The PDK used here is IHP SG13G2 with a modified .lib file: the timing, capacitance and power values were changed, while the .lef, .gds and wire RC files are unchanged. All results below are for the modified .lib, and differ from what the original PDK gives.

## src/rtl/dc_mem_responder.sv

```systemverilog
// dc_mem_responder: memory-side responder for the data cache.
// Turns dirty-line evictions, line fills and single-word IO accesses into
// sequences of 32-bit beats on a word-wide backing bus, then returns a
// one-cycle completion pulse to the cache. Every output is a register.
module dc_mem_responder #(
  parameter int C_LINE_W = 128
) (
  input  logic                clk,
  input  logic                rst_n,
  // cache miss / evict request
  input  logic                dc_miss,
  input  logic [31:0]         dc_miss_addr,
  input  logic                dc_evict,
  input  logic [31:0]         dc_evict_addr,
  input  logic [C_LINE_W-1:0] dc_evict_data,
  output logic [C_LINE_W-1:0] dc_data_fill,
  output logic                dc_miss_ack,
  // uncached IO request
  input  logic                io_access,
  input  logic                io_rw,
  input  logic [31:0]         io_addr,
  input  logic [31:0]         io_wr_data,
  output logic [31:0]         io_rd_data,
  output logic                io_ack,
  // backing bus
  output logic                mem_req,
  output logic                mem_we,
  output logic                mem_io,
  output logic [31:0]         mem_addr,
  output logic [31:0]         mem_wdata,
  input  logic [31:0]         mem_rdata,
  input  logic                mem_ack
);

  localparam int NWORDS = C_LINE_W / 32;

  typedef enum logic [2:0] {
    S_IDLE, S_WB, S_FILL, S_MACK, S_IO, S_IOACK, S_HOLD
  } state_t;

  state_t              r_state, w_state;
  logic [1:0]          r_cnt, w_cnt;
  logic [1:0]          w_cnt_inc;
  logic [31:0]         r_miss_addr, w_miss_addr;
  logic [31:0]         r_evict_addr, w_evict_addr;
  logic [C_LINE_W-1:0] r_evict_data, w_evict_data;
  logic                r_io_rw, w_io_rw;
  logic [31:0]         r_fill_word [NWORDS];
  logic [31:0]         w_fill_word [NWORDS];
  logic [31:0]         r_io_rd_data, w_io_rd_data;
  logic                r_miss_ack, w_miss_ack;
  logic                r_io_ack, w_io_ack;
  logic                r_mem_req, w_mem_req;
  logic                r_mem_we, w_mem_we;
  logic                r_mem_io, w_mem_io;
  logic [31:0]         r_mem_addr, w_mem_addr;
  logic [31:0]         r_mem_wdata, w_mem_wdata;
  logic [31:0]         w_evict_word [NWORDS];
  logic                w_beat_done;

  // Split the latched victim line into words and pack fill words onto the port.
  genvar gi;
  generate
    for (gi = 0; gi < NWORDS; gi++) begin : g_words
      assign w_evict_word[gi]           = r_evict_data[32*gi +: 32];
      assign dc_data_fill[32*gi +: 32]  = r_fill_word[gi];
    end
  endgenerate

  assign w_cnt_inc   = r_cnt + 2'd1;
  assign w_beat_done = r_mem_req & mem_ack;

  assign dc_miss_ack = r_miss_ack;
  assign io_rd_data  = r_io_rd_data;
  assign io_ack      = r_io_ack;
  assign mem_req     = r_mem_req;
  assign mem_we      = r_mem_we;
  assign mem_io      = r_mem_io;
  assign mem_addr    = r_mem_addr;
  assign mem_wdata   = r_mem_wdata;

  // Next-state and next-output logic; bus outputs are computed one cycle
  // ahead so the registered beat appears right after the deciding edge.
  always_comb begin
    w_state      = r_state;
    w_cnt        = r_cnt;
    w_miss_addr  = r_miss_addr;
    w_evict_addr = r_evict_addr;
    w_evict_data = r_evict_data;
    w_io_rw      = r_io_rw;
    w_fill_word  = r_fill_word;
    w_io_rd_data = r_io_rd_data;
    w_miss_ack   = 1'b0;
    w_io_ack     = 1'b0;
    w_mem_req    = r_mem_req;
    w_mem_we     = r_mem_we;
    w_mem_io     = r_mem_io;
    w_mem_addr   = r_mem_addr;
    w_mem_wdata  = r_mem_wdata;

    case (r_state)
      S_IDLE: begin
        if (dc_miss && dc_evict) begin
          w_miss_addr  = dc_miss_addr;
          w_evict_addr = dc_evict_addr;
          w_evict_data = dc_evict_data;
          w_cnt        = 2'd0;
          w_state      = S_WB;
          w_mem_req    = 1'b1;
          w_mem_we     = 1'b1;
          w_mem_io     = 1'b0;
          w_mem_addr   = dc_evict_addr;
          w_mem_wdata  = dc_evict_data[31:0];
        end else if (dc_miss) begin
          w_miss_addr  = dc_miss_addr;
          w_cnt        = 2'd0;
          w_state      = S_FILL;
          w_mem_req    = 1'b1;
          w_mem_we     = 1'b0;
          w_mem_io     = 1'b0;
          w_mem_addr   = dc_miss_addr;
          w_mem_wdata  = 32'd0;
        end else if (io_access) begin
          w_io_rw      = io_rw;
          w_state      = S_IO;
          w_mem_req    = 1'b1;
          w_mem_we     = io_rw;
          w_mem_io     = 1'b1;
          w_mem_addr   = io_addr;
          w_mem_wdata  = io_wr_data;
        end
      end

      S_WB: begin
        if (w_beat_done) begin
          if (r_cnt == 2'd3) begin
            // Victim fully written; the fill starts with no bubble.
            w_cnt       = 2'd0;
            w_state     = S_FILL;
            w_mem_we    = 1'b0;
            w_mem_addr  = r_miss_addr;
            w_mem_wdata = 32'd0;
          end else begin
            w_cnt       = w_cnt_inc;
            w_mem_addr  = r_evict_addr + {28'd0, w_cnt_inc, 2'b00};
            w_mem_wdata = w_evict_word[w_cnt_inc];
          end
        end
      end

      S_FILL: begin
        if (w_beat_done) begin
          w_fill_word[r_cnt] = mem_rdata;
          if (r_cnt == 2'd3) begin
            w_cnt       = 2'd0;
            w_state     = S_MACK;
            w_miss_ack  = 1'b1;
            w_mem_req   = 1'b0;
            w_mem_we    = 1'b0;
            w_mem_io    = 1'b0;
            w_mem_addr  = 32'd0;
            w_mem_wdata = 32'd0;
          end else begin
            w_cnt      = w_cnt_inc;
            w_mem_addr = r_miss_addr + {28'd0, w_cnt_inc, 2'b00};
          end
        end
      end

      S_MACK:  w_state = S_HOLD;

      S_IO: begin
        if (w_beat_done) begin
          // Writes leave the last read value visible.
          if (!r_io_rw) w_io_rd_data = mem_rdata;
          w_state     = S_IOACK;
          w_io_ack    = 1'b1;
          w_mem_req   = 1'b0;
          w_mem_we    = 1'b0;
          w_mem_io    = 1'b0;
          w_mem_addr  = 32'd0;
          w_mem_wdata = 32'd0;
        end
      end

      S_IOACK: w_state = S_HOLD;

      // One dead cycle so a request still held after its ack is not re-serviced.
      S_HOLD:  w_state = S_IDLE;

      default: w_state = S_IDLE;
    endcase
  end

  // State and output registers with synchronous active-low reset.
  always_ff @(posedge clk) begin
    if (!rst_n) begin
      r_state      <= S_IDLE;
      r_cnt        <= 2'd0;
      r_miss_addr  <= 32'd0;
      r_evict_addr <= 32'd0;
      r_evict_data <= '0;
      r_io_rw      <= 1'b0;
      r_fill_word  <= '{default: 32'd0};
      r_io_rd_data <= 32'd0;
      r_miss_ack   <= 1'b0;
      r_io_ack     <= 1'b0;
      r_mem_req    <= 1'b0;
      r_mem_we     <= 1'b0;
      r_mem_io     <= 1'b0;
      r_mem_addr   <= 32'd0;
      r_mem_wdata  <= 32'd0;
    end else begin
      r_state      <= w_state;
      r_cnt        <= w_cnt;
      r_miss_addr  <= w_miss_addr;
      r_evict_addr <= w_evict_addr;
      r_evict_data <= w_evict_data;
      r_io_rw      <= w_io_rw;
      r_fill_word  <= w_fill_word;
      r_io_rd_data <= w_io_rd_data;
      r_miss_ack   <= w_miss_ack;
      r_io_ack     <= w_io_ack;
      r_mem_req    <= w_mem_req;
      r_mem_we     <= w_mem_we;
      r_mem_io     <= w_mem_io;
      r_mem_addr   <= w_mem_addr;
      r_mem_wdata  <= w_mem_wdata;
    end
  end

endmodule

```

## config.mk

```make
export PLATFORM = ihp-sg13g2
export DESIGN_NAME = dc_mem_responder
export DESIGN_NICKNAME = d
export VERILOG_FILES = /design/src/rtl/dc_mem_responder.sv
export SDC_FILE = /design/constraint.sdc
export NUM_CORES = 1
export LEC_CHECK = 0
export BUFFER_PORTS_ARGS = -buffer_cell sg13g2_buf_1
export CAP_MARGIN = 20
export CORE_UTILIZATION = 45
export CTS_CLUSTER_DIAMETER = 80
export DETAILED_ROUTE_END_ITERATION = 12
export GPL_ROUTABILITY_DRIVEN = 0
export LIB_FILES = /design/modified/sg13g2_stdcell_typ_1p20V_25C.lib
export PLACE_DENSITY = 0.74
export SKIP_CTS_REPAIR_TIMING = 1
export SYNTH_ARGS = -nofsm -noshare
export SYNTH_HDL_FRONTEND = slang
export SYNTH_SLANG_ARGS = --single-unit
```

## constraint.sdc

```tcl
create_clock -name clk -period 4.1 [get_ports clk]
set_input_delay 0.82 -clock clk [delete_from_list [all_inputs] [get_ports clk]]
set_output_delay 0.82 -clock clk [all_outputs]
set_load 0.005 [all_outputs]
```

## ihp-sg13g2_excerpts/config.mk

```make
# Excerpt of ihp-sg13g2/config.mk
# A value set with ?= is a default, which the design's own settings replace.
export DONT_USE_CELLS += \
sg13g2_lgcp_1 \
sg13g2_sighold \
sg13g2_slgcp_1 \
sg13g2_dfrbp_2
export CORE_MARGIN ?= 17.5
export PLACE_DENSITY ?= 0.65
export MIN_ROUTING_LAYER    ?= Metal2
export MAX_ROUTING_LAYER    ?= Metal5
```

## ihp-sg13g2_excerpts/tech.lef

```lef
# Excerpt of ihp-sg13g2/lef/sg13g2_tech.lef
LAYER Metal1
  TYPE ROUTING ;
  DIRECTION HORIZONTAL ;
  PITCH 0.42 ;
  WIDTH 0.16 ;
END Metal1
LAYER Metal2
  TYPE ROUTING ;
  DIRECTION VERTICAL ;
  PITCH 0.48 ;
  WIDTH 0.20 ;
END Metal2
LAYER Metal3
  TYPE ROUTING ;
  DIRECTION HORIZONTAL ;
  PITCH 0.42 ;
  WIDTH 0.20 ;
END Metal3
LAYER Metal4
  TYPE ROUTING ;
  DIRECTION VERTICAL ;
  PITCH 0.48 ;
  WIDTH 0.20 ;
END Metal4
LAYER Metal5
  TYPE ROUTING ;
  DIRECTION HORIZONTAL ;
  PITCH 0.42 ;
  WIDTH 0.20 ;
END Metal5
# Excerpt of ihp-sg13g2/lef/sg13g2_stdcell.lef
SITE CoreSite
  CLASS CORE ;
  SIZE 0.48 BY 3.78 ;
END CoreSite
```

## ihp-sg13g2_excerpts/setRC.tcl

```tcl
# Excerpt of ihp-sg13g2/setRC.tcl
# Resistance in kohm and capacitance in pF, per um of wire. Final timing uses extracted values instead.
set_layer_rc -layer Metal2 -resistance 2.53519E-03 -capacitance 1.69121E-04
set_layer_rc -layer Metal3 -resistance 1.54329E-03 -capacitance 1.82832E-04
set_layer_rc -layer Metal4 -resistance 6.31424E-04 -capacitance 1.66454E-04
set_layer_rc -layer Metal5 -resistance 6.84051E-04 -capacitance 8.57431E-05
set_wire_rc -signal -resistance 2.07259E-03 -capacitance 1.73072E-04
set_wire_rc -clock -resistance 2.48603E-03 -capacitance 1.44812E-04
```

## ihp-sg13g2_excerpts/modified/cells.lib

```liberty
/* Modified .lib (not the original IHP SG13G2 values) */
/* An excerpt, not the whole library; the values are the modified ones that the flow read. It holds,
   for a selection of cell families, the type with the most total area after synthesis (run 1). It
   also covers part of the worst setup path after layout (run 1). Delay tables are given for some
   arcs of that path, cut to the rows and columns near its slews and loads. Where several tables fit
   an arc's edges, the slowest sets its delay; tables that set no delay on this path are left out.
   Further tables are examples, with their first few index points only. Everything else is left out.
   */
/* /design/modified/sg13g2_stdcell_typ_1p20V_25C.lib (modified) */
library (sg13g2_stdcell_typ_1p20V_25C) {
  delay_model : table_lookup;
  capacitive_load_unit (1,pf);
  leakage_power_unit : "1pW";
  time_unit : "1ns";
  voltage_unit : "1V";
  nom_voltage : 1.2;
  power_lut_template (POWER_7x7ds1) {
    variable_1 : input_transition_time;
    variable_2 : total_output_net_capacitance;
  }
  lu_table_template (TIMING_DELAY_7x7ds1) {
    variable_1 : input_net_transition;
    variable_2 : total_output_net_capacitance;
  }
  power_lut_template (passive_POWER_7x1ds1) {
    variable_1 : input_transition_time;
  }
  cell (sg13g2_a21oi_1) {
    area : 9.072;
    cell_leakage_power : 68.6862;
    pin (Y) {
      direction : "output";
      function : "!((A1*A2)+B1)";
      timing () {
        related_pin : "A2";
        timing_sense : negative_unate;
        timing_type : combinational;
        cell_fall (TIMING_DELAY_7x7ds1) {
          index_1 ("0.0966, 0.174, 0.3294");
          index_2 ("0.001, 0.0234, 0.039");
          values ( \
            "0.0696242, 0.16856, 0.230519", \
            "0.0877977, 0.199606, 0.26406", \
            "0.113075, 0.250807, 0.322747" \
          );
        }
      }
    }
    pin (A1) {
      direction : "input";
      capacitance : 0.00298378;
    }
    pin (A2) {
      direction : "input";
      capacitance : 0.003019;
    }
    pin (B1) {
      direction : "input";
      capacitance : 0.00284951;
    }
  }
  cell (sg13g2_and2_1) {
    area : 9.072;
    cell_leakage_power : 70.1811;
    pin (X) {
      direction : "output";
      function : "(A*B)";
      timing () {
        related_pin : "A";
        timing_sense : positive_unate;
        timing_type : combinational;
        cell_rise (TIMING_DELAY_7x7ds1) {
          index_1 ("0.0186, 0.0966, 0.174");
          index_2 ("0.001, 0.0234, 0.039");
          values ( \
            "0.0895016, 0.182361, 0.24136", \
            "0.132958, 0.227131, 0.286027", \
            "0.161475, 0.256763, 0.315965" \
          );
        }
      }
      internal_power () {
        related_pin : "B";
        rise_power (POWER_7x7ds1) {
          index_1 ("0.0186, 0.0966, 0.174");
          index_2 ("0.001, 0.0234");
          values ( \
            "0.00723111, 0.00760355", \
            "0.00700298, 0.00733637", \
            "0.00696142, 0.00723933" \
          );
        }
      }
    }
    pin (A) {
      direction : "input";
      capacitance : 0.00193235;
    }
    pin (B) {
      direction : "input";
      capacitance : 0.00192745;
    }
  }
  cell (sg13g2_buf_1) {
    area : 7.2576;
    cell_leakage_power : 69.4997;
    pin (X) {
      direction : "output";
      function : "A";
      timing () {
        related_pin : "A";
        timing_sense : positive_unate;
        timing_type : combinational;
        cell_rise (TIMING_DELAY_7x7ds1) {
          index_1 ("0.0966, 0.174, 0.3294, 0.6408, 1.263, 2.5074");
          index_2 ("0.0234, 0.039, 0.0648");
          values ( \
            "0.226827, 0.29317, 0.402329", \
            "0.259584, 0.325801, 0.435144", \
            "0.30811, 0.374203, 0.483051", \
            "0.378492, 0.444018, 0.552728", \
            "0.479061, 0.544469, 0.652311", \
            "0.618134, 0.68929, 0.798494" \
          );
        }
      }
    }
    pin (A) {
      direction : "input";
      capacitance : 0.00221812;
    }
  }
  cell (sg13g2_dfrbpq_1) {
    area : 48.9888;
    cell_leakage_power : 311.415;
    pin (Q) {
      direction : "output";
      function : "IQ";
      timing () {
        related_pin : "CLK";
        timing_sense : non_unate;
        timing_type : rising_edge;
        cell_rise (TIMING_DELAY_7x7ds1) {
          index_1 ("0.0186, 0.0966, 0.174");
          index_2 ("0.001, 0.0234");
          values ( \
            "0.27042, 0.383292", \
            "0.335418, 0.449284", \
            "0.379825, 0.493482" \
          );
        }
      }
    }
    pin (CLK) {
      direction : "input";
      capacitance : 0.00191108;
      internal_power () {
        rise_power (passive_POWER_7x1ds1) {
          index_1 ("0.0186, 0.0966");
          values ( \
            "0.0118201, 0.0114067" \
          );
        }
      }
    }
    pin (D) {
      direction : "input";
      capacitance : 0.000979538;
    }
    pin (RESET_B) {
      direction : "input";
      capacitance : 0.0035098;
    }
    ff (IQ,IQN) {
      clear : "RESET_B'";
      clocked_on : "CLK";
      next_state : "D";
    }
  }
  cell (sg13g2_inv_1) {
    area : 5.4432;
    cell_leakage_power : 34.0217;
    pin (Y) {
      direction : "output";
      function : "!(A)";
      timing () {
        related_pin : "A";
        timing_sense : negative_unate;
        timing_type : combinational;
        cell_rise (TIMING_DELAY_7x7ds1) {
          index_1 ("0.0186, 0.0966");
          index_2 ("0.001, 0.0234");
          values ( \
            "0.0230325, 0.0950845", \
            "0.0446134, 0.142664" \
          );
        }
      }
    }
    pin (A) {
      direction : "input";
      capacitance : 0.00232263;
    }
  }
  cell (sg13g2_mux2_1) {
    area : 18.144;
    cell_leakage_power : 115.779;
    pin (X) {
      direction : "output";
      function : "(!S*A0)+(S*A1)";
      timing () {
        related_pin : "A1";
        timing_sense : positive_unate;
        timing_type : combinational;
        cell_fall (TIMING_DELAY_7x7ds1) {
          index_1 ("0.0966, 0.174");
          index_2 ("0.039, 0.0648");
          values ( \
            "0.242149, 0.300674", \
            "0.268573, 0.327502" \
          );
        }
      }
      internal_power () {
        related_pin : "S";
        rise_power (POWER_7x7ds1) {
          index_1 ("0.0186, 0.0966, 0.174");
          index_2 ("0.001, 0.0234");
          values ( \
            "0.0115275, 0.0120109", \
            "0.0114115, 0.0118703", \
            "0.0113719, 0.0117408" \
          );
        }
      }
    }
    pin (A0) {
      direction : "input";
      capacitance : 0.00211322;
    }
    pin (A1) {
      direction : "input";
      capacitance : 0.0021923;
    }
    pin (S) {
      direction : "input";
      capacitance : 0.00383824;
    }
  }
  cell (sg13g2_nand2_1) {
    area : 7.2576;
    cell_leakage_power : 56.0595;
    pin (Y) {
      direction : "output";
      function : "!(A*B)";
      timing () {
        related_pin : "A";
        timing_sense : negative_unate;
        timing_type : combinational;
        cell_rise (TIMING_DELAY_7x7ds1) {
          index_1 ("0.0186, 0.0966, 0.174");
          index_2 ("0.001, 0.0234, 0.039");
          values ( \
            "0.0274888, 0.105101, 0.157416", \
            "0.0528838, 0.156711, 0.210892", \
            "0.065557, 0.197603, 0.258255" \
          );
        }
      }
    }
    pin (A) {
      direction : "input";
      capacitance : 0.00265506;
    }
    pin (B) {
      direction : "input";
      capacitance : 0.00273987;
    }
  }
  cell (sg13g2_nor3_2) {
    area : 16.3296;
    cell_leakage_power : 150.425;
    pin (Y) {
      direction : "output";
      function : "!(A+B+C)";
      timing () {
        related_pin : "A";
        timing_sense : negative_unate;
        timing_type : combinational;
        cell_rise (TIMING_DELAY_7x7ds1) {
          index_1 ("0.0186, 0.0966, 0.174");
          index_2 ("0.001, 0.0468");
          values ( \
            "0.0761042, 0.299219", \
            "0.103431, 0.329039", \
            "0.119655, 0.352733" \
          );
        }
      }
    }
    pin (A) {
      direction : "input";
      capacitance : 0.00408938;
    }
    pin (B) {
      direction : "input";
      capacitance : 0.00408378;
    }
    pin (C) {
      direction : "input";
      capacitance : 0.00395601;
    }
  }
  cell (sg13g2_o21ai_1) {
    area : 9.072;
    cell_leakage_power : 103.845;
    pin (Y) {
      direction : "output";
      function : "!((A1+A2)*B1)";
      timing () {
        related_pin : "B1";
        timing_sense : negative_unate;
        timing_type : combinational;
        when : "(!A1 * A2)";
        cell_fall (TIMING_DELAY_7x7ds1) {
          index_1 ("0.0966, 0.174, 0.3294");
          index_2 ("0.001, 0.0234, 0.039");
          values ( \
            "0.087755, 0.281988, 0.393533", \
            "0.10663, 0.339705, 0.458817", \
            "0.130778, 0.428707, 0.56819" \
          );
        }
      }
    }
    pin (A1) {
      direction : "input";
      capacitance : 0.00320297;
    }
    pin (A2) {
      direction : "input";
      capacitance : 0.00317357;
    }
    pin (B1) {
      direction : "input";
      capacitance : 0.00304915;
    }
  }
  cell (sg13g2_or2_1) {
    area : 9.072;
    cell_leakage_power : 64.3412;
    pin (X) {
      direction : "output";
      function : "(A+B)";
      timing () {
        related_pin : "A";
        timing_sense : positive_unate;
        timing_type : combinational;
        cell_rise (TIMING_DELAY_7x7ds1) {
          index_1 ("0.0186, 0.0966, 0.174");
          index_2 ("0.001, 0.0234");
          values ( \
            "0.0580577, 0.126011", \
            "0.0963363, 0.164829", \
            "0.121022, 0.19041" \
          );
        }
      }
    }
    pin (A) {
      direction : "input";
      capacitance : 0.00207375;
    }
    pin (B) {
      direction : "input";
      capacitance : 0.00192958;
    }
  }
  cell (sg13g2_tiehi) {
    area : 7.2576;
    cell_leakage_power : 42.9689;
    pin (L_HI) {
      direction : "output";
      function : "1";
    }
  }
  cell (sg13g2_xnor2_1) {
    area : 14.5152;
    cell_leakage_power : 107.122;
    pin (Y) {
      direction : "output";
      function : "!(A^B)";
    }
    pin (A) {
      direction : "input";
      capacitance : 0.004385;
    }
    pin (B) {
      direction : "input";
      capacitance : 0.00396888;
    }
  }
  cell (sg13g2_xor2_1) {
    area : 14.5152;
    pin (X) {
      direction : "output";
      function : "(A^B)";
      timing () {
        related_pin : "A";
        timing_sense : non_unate;
        timing_type : combinational;
        cell_fall (TIMING_DELAY_7x7ds1) {
          index_1 ("0.174, 0.3294");
          index_2 ("0.001, 0.0234");
          values ( \
            "0.136646, 0.30883", \
            "0.175823, 0.387766" \
          );
        }
      }
    }
    pin (A) {
      direction : "input";
      capacitance : 0.00448131;
    }
    pin (B) {
      direction : "input";
      capacitance : 0.00400578;
    }
  }
}
```

# results with the modified .lib
; ---- Cells and area after synthesis (run 1), for the excerpt's cell types
[synth_cell_usage]
columns = cell, count, total_area_um2
row1 = dfrbpq_1, 395, 19350.6
row2 = mux2_1, 258, 4681.2
row3 = and2_1, 269, 2440.4
row4 = a21oi_1, 195, 1769.0
row5 = nand2_1, 152, 1103.2
row6 = o21ai_1, 108, 979.8
row7 = buf_1, 130, 943.5
row8 = nor3_2, 34, 555.2
row9 = xnor2_1, 24, 348.4
row10 = inv_1, 55, 299.4
row11 = xor2_1, 15, 217.7
row12 = or2_1, 7, 63.5
row13 = tiehi, 1, 7.3
row14 = other types (25), 644, 7660.5
row15 = total, 2287, 40419.5

; ---- Slew, load and delay along the final worst setup path (run 1)
; Loads are pin plus wire capacitance. Wire resistance can move a delay away from a plain table lookup.
[layout_launch]
kind = flip-flop to flip-flop
launch_clock_arrival_ns = 0.4794
[layout_path_arcs]
columns = cell, pins, edge_in_out, wire_delay_in_ns, in_slew_ns, fanout, load_cap_pF, cell_delay_ns
row1 = dfrbpq_1, CLK -> Q, rise -> rise, 0.0000, 0.0382, 5, 0.0204, 0.3844
row2 = buf_1, A -> X, rise -> rise, 0.0002, 0.1557, 8, 0.0350, 0.3007
row3 = xor2_1, A -> X, rise -> fall, 0.0001, 0.2254, 2, 0.0095, 0.2202
row4 = mux2_1, A1 -> X, fall -> fall, 0.0001, 0.1504, 7, 0.0496, 0.2838
row5 = a221oi_1, B2 -> Y, fall -> rise, 0.0002, 0.1665, 8, 0.0597, 0.6536
row6 = buf_1, A -> X, rise -> rise, 0.0014, 0.7546, 8, 0.0387, 0.4610
row7 = buf_1, A -> X, rise -> rise, 0.0005, 0.2531, 8, 0.0436, 0.3691
row8 = o21ai_1, B1 -> Y, rise -> fall, 0.0012, 0.2786, 1, 0.0044, 0.1656
row9 = a221oi_1, C1 -> Y, fall -> rise, 0.0000, 0.1432, 1, 0.0077, 0.1481
row10 = a21oi_1, A2 -> Y, rise -> fall, 0.0002, 0.1600, 1, 0.0031, 0.0950
[layout_path_end]
t_arrival_ns = 3.5649
t_required_ns = 4.3710
setup_slack_ns = 0.8061

# results with the modified .lib
==> results.yml, run 1 <==
outcome:
  status: "completed"
yosys:
  yosys.area_share.simple: 0.195
  synth_area_per_cell_um2: 17.7
  post_synth_mux_area_share: 0.116
  synth_compound_gate_area_share: 0.104
  synth_area_um2: 40400
  synth_top_flop_cell: "dfrbpq_1"
  synthesis.yosys.warnings: 1
  post_synth_xor_area_fraction: 0.0140
  yosysUniqueCellTypes: 38
  yosysSeqAreaShare: 0.479
  postSynthRegisterBits: 395
  netlist_instances: 2287
  synth_comb_area_leader: "simple AND/OR/NAND/NOR gates"
timing:
  max_freq_mhz: 304
  fanout_violations: 0
  finalHoldViolCount: 0
  timing_worst_slew_pin_value_ps: 1060
  worst_clock_skew_ps: 13.9
  slew-limit-headroom: 0.575
  layout_min_cycle_time_ps: 3290
  final_min_period_over_clock_period: 0.803
  timing_max_transition_violations_final: 0
  setup_tns_ps: 0
  final-setup-viol-count: 0
  grt_setup_unrepaired: "false"
pwr:
  net-switching-power_mw: 2.91
  leakage_nw: 1950
  power.density_cell_area_nw_per_um2: 275
  power.clock.fraction: 0.292
  vdd_ir_drop_max_uv: 5490
  portion_of_total_power_attributed_to_combinational_logic: 0.225
  netSwitchingFraction: 0.217
  totalPowerFinal_mw: 13.4
  p_int_mw: 10.5
  seqPwrFrac: 0.483
global_routing:
  overflow_left_after_global_routing: 0
  grt_max_degree: 9
  grt_util_all_layers: 0.116
  first_pass_grt_wire_length_mm: 151
  first_global_vias: 19530
  grt_antenna_before_repair: 2
critical_path:
  worst-setup-path-type: "flip-flop to flip-flop"
  endpoint_kind: "flip-flop"
  r2r_setup_slack_ps: 810
  r2r_end: "mem_addr[14]$_SDFFE_PN0P_"
  worstSetupStartpointType: "flip-flop"
  worst_r2r_path_depth: 9
  timing.critical_path.fanout_max: 8
  rr_startpoint: "r_state[2]$_SDFFE_PN0P_"
  worst_ep_arrival_time_ps: 3560
  worstSetupStartpoint: "r_state[2]$_SDFFE_PN0P_"
  worst_setup_path_endpoint: "mem_addr[14]$_SDFFE_PN0P_"
  cp.required_ps: 4370
die:
  initial_core_util: 0.458
  well_tap_count: 0
  num_rows: 78
  fp.dieArea_um2: 112000
  floorplan.io_pins: 524
  fp.dieH_um: 335
  die_width_um: 335
  design.core.area_um2: 88200
clocking:
  clock-sinks: 395
  clk_root_buffer_cell: "buf_16"
  cts-htree-levels: 3
  numCtsBuffers: 61
  clock_slew_at_reported_path_ffs_ps: 40
  cts_tree: "done"
  clockBufferDepth: 3
  clock_latency_reported_for_the_late_side_of_the_worst_skew_pair_ps: 480
routing:
  drt_first_pass_iters: 5
  detail_route.wirelength_mm: 102
  drc: 0
  first_iter_violations: 1245
  vias_per_cell: 5.86
  dr_total_vias: 19061
  routedWlPerCell_um: 31.5
  ant_nets: 0
layout:
  nets: 3537
  layout-drive-gt1-share: 0.0514
  layout.cells.most_common: "buf_1"
  final_cell_mix: "buf_1, dfrbpq_1, tiehi"
  areaGrowthSynthToFinish_pct: 20.2
hold_path:
  min_path_type: "flip-flop to flip-flop"
  min_delay_path_depth: 2
flow_run:
  maxCapViolations: 0
placement:
  hpwlAfterDp_mm: 83.8
  port-buffer-count: 523
## area by class of cell
| class | count | area [µm²] |
|---|---|---|
| antenna | 1 | 5.44 |
| clock buffer | 68 | 2970 |
| clock inverter | 4 | 39.9 |
| fill | 4815 | 39600 |
| inverter | 56 | 310 |
| multi-input combinational | 1553 | 17300 |
| sequential | 395 | 19400 |
| tie | 395 | 2870 |
| timing repair buffer | 780 | 5750 |
## sequential cells by signal (all words and copies together), names as in the netlist
| signal | flops |
|---|---|
| r_cnt | 2 |
| mem_addr | 32 |
| r_io_rw | 1 |
| io_ack | 1 |
| dc_data_fill | 128 |
| r_state | 3 |
| dc_miss_ack | 1 |
| mem_req | 1 |
| mem_we | 1 |
| mem_wdata | 32 |
| io_rd_data | 32 |
| r_miss_addr | 32 |
| mem_io | 1 |
| r_evict_data | 96 |
| r_evict_addr | 32 |
## synth_stat cells (26+ instances only)
library cell / count / area [µm²]
buf_1: 130 / 943
buf_8: 34 / 802
nor2_2: 33 / 359
buf_4: 41 / 595
nand3_1: 101 / 916
dfrbpq_1: 395 / 19400
nand2b_1: 76 / 689
nand2_1: 152 / 1100
mux2_1: 258 / 4680
o21ai_1: 108 / 980
buf_2: 66 / 599
a22oi_1: 44 / 477
nor2_1: 50 / 363
inv_1: 55 / 299
a21oi_1: 195 / 1770
and2_1: 269 / 2440
a221oi_1: 60 / 871
nor3_2: 34 / 555
nand4_1: 26 / 283
## worst min-delay path by stage
stage / from / slack [ps] / to
after CTS: r_miss_addr[1]$_SDFFE_PN0P_ / 480 / r_miss_addr[1]$_SDFFE_PN0P_
after floorplan: r_miss_addr[0]$_SDFFE_PN0P_ / 430 / r_miss_addr[0]$_SDFFE_PN0P_
final: dc_data_fill[3]$_SDFFE_PN0P_ / 470 / dc_data_fill[3]$_SDFFE_PN0P_
after global placement: r_miss_addr[0]$_SDFFE_PN0P_ / 450 / r_miss_addr[0]$_SDFFE_PN0P_
after detailed placement: mem_wdata[1]$_SDFFE_PN0P_ / 460 / mem_wdata[1]$_SDFFE_PN0P_
after global routing: mem_wdata[27]$_SDFFE_PN0P_ / 500 / mem_wdata[27]$_SDFFE_PN0P_
## through the flow
step	instance area [µm²]	setup WS [ps]	cells	hold slack, ps	util
2_1_floorplan	43300	1940	2681	434	-
3_3_place_gp	45600	888	3179	450	0.517
3_5_place_dp	45600	826	3179	456	0.517
4_1_cts	48600	901	3251	476	0.551
5_1_grt	48600	592	3252	496	0.551
6_report	48600	806	3252	471	0.551
## routing by layer
layer | wire, µm | track usage | up-vias
Metal5 | 24 | 0 | -
Metal3 | 47000 | 0.191 | 550
Metal2 | 51200 | 0.278 | 8858
Metal4 | 4110 | 0.00483 | 6
Metal1 | - | - | 9647
## logic make-up after synthesis
logic type	after synthesis
compound gates	415
xor+xnor	39
buf+inv	338
flops	395
mux	258
other cells	1
simple gates	841
## power groups by stage
stage	sequential, mW	combinational (mW)	clock, mW
floorplan	6.44	2.91	0
detailed placement	6.53	2.96	0
global route	6.50	3.28	4.08
CTS	6.47	2.98	3.93
global placement	6.52	2.89	0
finish	6.47	3.01	3.91
## critical path, stage by stage, from the launching register on
cell and delay, ps:
dfrbpq_1 380, buf_1 300, xor2_1 220, mux2_1 280, a221oi_1 650, buf_1 460
buf_1 370, o21ai_1 170, a221oi_1 150, a21oi_1 90
No activity file was read; power rests on OpenSTA's default activity.
==> run 2: changes to the inputs <==
- PLACE_DENSITY: 0.74 -> 0.76
- clock period: 4.1 -> 2.9 ns (I/O delays scaled with it)
# results with the modified .lib
==> results.yml, run 2 (same netlist as run 1, synthesis figures left out) <==
outcome:
  status: "completed"
critical_path:
  worstSetupStartpointType: "flip-flop"
  timing.critical_path.fanout_max: 8
  worst_r2r_path_depth: 10
  worst_ep_arrival_time_ps: 2790
  cp.required_ps: 3170
  endpoint_kind: "flip-flop"
  worst-setup-path-type: "flip-flop to flip-flop"
timing:
  fanout_violations: 0
  grt_setup_unrepaired: "false"
  slew-limit-headroom: 0.746
  setup_tns_ps: 0
  worst_clock_skew_ps: 12.2
  finalHoldViolCount: 0
  layout_min_cycle_time_ps: 2520
  final_min_period_over_clock_period: 0.869
  max_freq_mhz: 397
  timing_worst_slew_pin_value_ps: 636
  timing_max_transition_violations_final: 0
  final-setup-viol-count: 0
die:
  design.core.area_um2: 88200
  die_width_um: 335
  fp.dieH_um: 335
  floorplan.io_pins: 524
  initial_core_util: 0.458
  well_tap_count: 0
  num_rows: 78
  fp.dieArea_um2: 112000
routing:
  drt_first_pass_iters: 5
  dr_total_vias: 18692
  routedWlPerCell_um: 30.4
  detail_route.wirelength_mm: 100
  first_iter_violations: 1034
  drc: 0
  ant_nets: 0
  vias_per_cell: 5.67
pwr:
  leakage_nw: 1930
  vdd_ir_drop_max_uv: 5800
  power.density_cell_area_nw_per_um2: 389
placement:
  port-buffer-count: 523
  postPlaceCellArea_um2: 46000
  hpwlAfterDp_mm: 82.1
hold_path:
  min_delay_path_depth: 3
  min_path_type: "input port to flip-flop"
clocking:
  clock_latency_reported_for_the_late_side_of_the_worst_skew_pair_ps: 480
  clockBufferDepth: 3
  cts-htree-levels: 3
  cts_tree: "done"
  numCtsBuffers: 62
  clock_slew_at_reported_path_ffs_ps: 40
  clk_root_buffer_cell: "buf_16"
  clock-sinks: 395
layout:
  insertedDiodeCount: 0
  final_cell_mix: "buf_1, dfrbpq_1, tiehi"
  layout.cells.most_common: "buf_1"
  largest_reg_flops: 128
  final_area_um2: 49100
  layout-drive-gt1-share: 0.0588
  areaGrowthSynthToFinish_pct: 21.5
  nets: 3581
global_routing:
  overflow_left_after_global_routing: 0
  grt_max_degree: 9
  first_global_vias: 19344
  grt_util_all_layers: 0.113
  first_pass_grt_wire_length_mm: 146
  grt_antenna_before_repair: 0
flow_run:
  maxCapViolations: 0
## run 2: changes by cell type in the layout (fill, tap and decap cells not counted), sizes merged
cell,before,now
antennanp,1,0
buf,848,896
inv,60,59
## run 2: power by group
group / switching, mW / total, mW / internal, mW
sequential: 0.310 / 9.16 / 8.85
clock: 1.51 / 5.65 / 4.14
combinational: 2.28 / 4.31 / 2.04
total: 4.10 / 19.1 / 15.0
## run 2: routing by layer
metal | vias to the layer above | routed length, µm | GRT usage
Metal1 | 9741 | - | -
Metal3 | 413 | 47100 | 0.193
Metal4 | 2 | 2810 | 0.00143
Metal2 | 8536 | 50200 | 0.264
Metal5 | - | 6 | 0
## run 2: area by class of cell
type	instances	area [µm²]
Sequential cell	395	19400
Inverter	56	310
Fill cell	4810	39100
Tie cell	395	2870
Clock buffer	73	3060
Multi-Input combinational cell	1553	17300
Clock inverter	3	25.4
Timing Repair Buffer	823	6180
## run 2: worst paths after layout
kind                                  from                            end  slack, ps
max                r_state[1]$_SDFFE_PN0P_      mem_addr[15]$_SDFFE_PN0P_        380
min reg2reg  dc_data_fill[10]$_SDFFE_PN0P_  dc_data_fill[10]$_SDFFE_PN0P_        470
min                       dc_miss_addr[17]   r_miss_addr[17]$_SDFFE_PN0P_        350
max reg2reg        r_state[1]$_SDFFE_PN0P_      mem_addr[15]$_SDFFE_PN0P_        380
## run 2: worst max-delay path, cell delays in order, from the launching register on
cell      delay (ps)
dfrbpq_1         430
buf_1            260
nor2_1            80
mux2_1           140
a221oi_1         220
buf_2            280
buf_1            240
buf_1            300
o21ai_1          150
a221oi_1         120
a21oi_1           90
## run 2: per-stage QoR
step	std cells	setup WS [ps]	hold WS, ps	power, mW	utilization
floorplan	2681	884	434	13.2	-
CTS	3298	392	282	19.1	0.557
detailed placement	3222	284	455	13.5	0.522
finish	3298	380	348	19.1	0.557
global placement	3221	421	450	13.4	0.522
global route	3298	185	277	19.8	0.557
==> run 3: changes to the inputs <==
- clock period: 2.9 -> 2.1 ns (I/O delays scaled with it)
# results with the modified .lib
==> results.yml, run 3 (same netlist as run 1, synthesis figures left out) <==
timing:
  timing_worst_slew_pin_value_ps: 376
  slew-limit-headroom: 0.850
  finalHoldViolCount: 0
  grt_setup_unrepaired: "true"
  crit_path_setup_slack_layout_ps: -17.4
  final_min_period_over_clock_period: 1.01
  layout_min_cycle_time_ps: 2120
  final-setup-viol-count: 2
  timing_max_transition_violations_final: 0
  fanout_violations: 0
  max_freq_mhz: 472
  timing.hold.ws_ps: 185
  worst_clock_skew_ps: 14.1
layout:
  layout-drive-gt1-share: 0.103
  final_area_um2: 52000
  insertedDiodeCount: 0
  areaGrowthSynthToFinish_pct: 28.7
  nets: 3707
  largest_reg_flops: 128
  layout.cells.most_common: "buf_1"
  final_cell_mix: "buf_1, tiehi, dfrbpq_1"
routing:
  first_iter_violations: 1206
  metal3WireLength_mm: 47.0
  detail_route.wirelength_mm: 103
  ant_nets: 0
  vias_per_cell: 5.64
  dr_total_vias: 19291
  detailroute.wirelength.metal4_mm: 3.70
  drt_first_pass_iters: 5
  routedWlPerCell_um: 30.1
  route.layer.metal2.wl_mm: 52.2
  drc: 0
global_routing:
  first_global_vias: 19922
  grt_max_degree: 9
  grt_antenna_before_repair: 0
  overflow_left_after_global_routing: 0
  first_pass_grt_wire_length_mm: 150
  grt_util_all_layers: 0.116
critical_path:
  worstSetupStartpointType: "flip-flop"
  worst-setup-path-type: "flip-flop to flip-flop"
  critical_path.cell_chain: "o21ai_1, o21ai_1, a221oi_1, buf_8, buf_4, buf_8, buf_8, o21ai_1, nor2_2"
  rr_startpoint: "r_state[0]$_SDFFE_PN0P_"
  worstSetupStartpoint: "r_state[0]$_SDFFE_PN0P_"
  worst-path-buf-inv: 4
  worst_ep_arrival_time_ps: 2380
  crit_slowest_cell: "dfrbpq_2"
  slowest_delay_ps: 350
  timing.critical_path.fanout_max: 8
  worst_path_dominant_cell_family: "compound AO/OA/AOI/OAI gates"
  endpoint_kind: "flip-flop"
  cp.required_ps: 2360
placement:
  hpwlAfterDp_mm: 83.3
  port-buffer-count: 523
  postPlaceCellArea_um2: 47700
hold_path:
  worst_hold_startpoint: "dc_miss_addr[21]"
  min_path_type: "input port to flip-flop"
clocking:
  clock_slew_at_reported_path_ffs_ps: 40
  cts-htree-levels: 3
  clk_root_buffer_cell: "buf_16"
  clock-sinks: 395
  numCtsBuffers: 60
  cts_tree: "done"
  clockBufferDepth: 3
  clock_latency_reported_for_the_late_side_of_the_worst_skew_pair_ps: 490
die:
  floorplan.io_pins: 524
  fp.dieArea_um2: 112000
  die_width_um: 335
  design.core.area_um2: 88200
  fp.dieH_um: 335
  initial_core_util: 0.458
  num_rows: 78
  well_tap_count: 0
pwr:
  vdd_ir_drop_max_uv: 11000
  seqPwrFrac: 0.439
  p_int_mw: 22.6
  portion_of_total_power_attributed_to_combinational_logic: 0.294
  totalPowerFinal_mw: 28.7
  power.density_cell_area_nw_per_um2: 551
  power.clock.fraction: 0.267
  netSwitchingFraction: 0.211
  leakage_nw: 1840
  net-switching-power_mw: 6.04
flow_run:
  maxCapViolations: 0
outcome:
  failing_checks: "negative setup slack"
  status: "finished with violations"
## run 3: cell count changes in the layout (fill, tap and decap cells not counted), sizes merged
cell | previous run | this run
buf | 896 | 1019
inv | 59 | 57
## run 3: routing by layer
| metal | share of wire | track usage |
|---|---|---|
| Metal5 | 0.00012 | 0 |
| Metal4 | 0.036 | 0.00362 |
| Metal3 | 0.46 | 0.192 |
| Metal2 | 0.51 | 0.275 |
## run 3: final cells by class
type	instances	area (µm²)
Fill cell	4590	36100
Tie cell	395	2870
Sequential cell	395	19400
Clock inverter	1	10.9
Inverter	56	312
Multi-Input combinational cell	1553	17400
Timing Repair Buffer	951	9140
Clock buffer	68	2990
## run 3: per-stage QoR
step	utilization	cells	setup TNS [ps]	setup WS, ps
floorplan	-	2681	0	83.9
global placement	0.541	3315	-539	-44.6
detailed placement	0.541	3321	-6790	-349
CTS	0.575	3390	-10410	-383
global route	0.590	3419	-6150	-138
finish	0.590	3419	-17.8	-17.4
## run 3: power groups by stage
| stage | combinational (mW) | sequential (mW) | clock, mW |
|---|---|---|---|
| after global routing | 9.04 | 12.6 | 7.98 |
| after global placement | 6.75 | 12.7 | 0 |
| after floorplan | 5.67 | 12.6 | 0 |
| after detailed placement | 6.84 | 12.7 | 0 |
| final | 8.43 | 12.6 | 7.68 |
| after CTS | 6.89 | 12.6 | 7.72 |
## run 3: worst paths after layout
path	to	slack (ps)	depth (start not counted)
setup / recovery	mem_addr[25]$_SDFFE_PN0P_	-20	9
hold / removal	r_miss_addr[21]$_SDFFE_PN0P_	180	3
setup reg to reg	mem_addr[25]$_SDFFE_PN0P_	-20	9
hold reg to reg	dc_data_fill[33]$_SDFFE_PN0P_	470	2
## run 3: worst min-delay path: stages
cell and delay, ps:
buf_1 90, nand3_1 60, a21oi_1 50
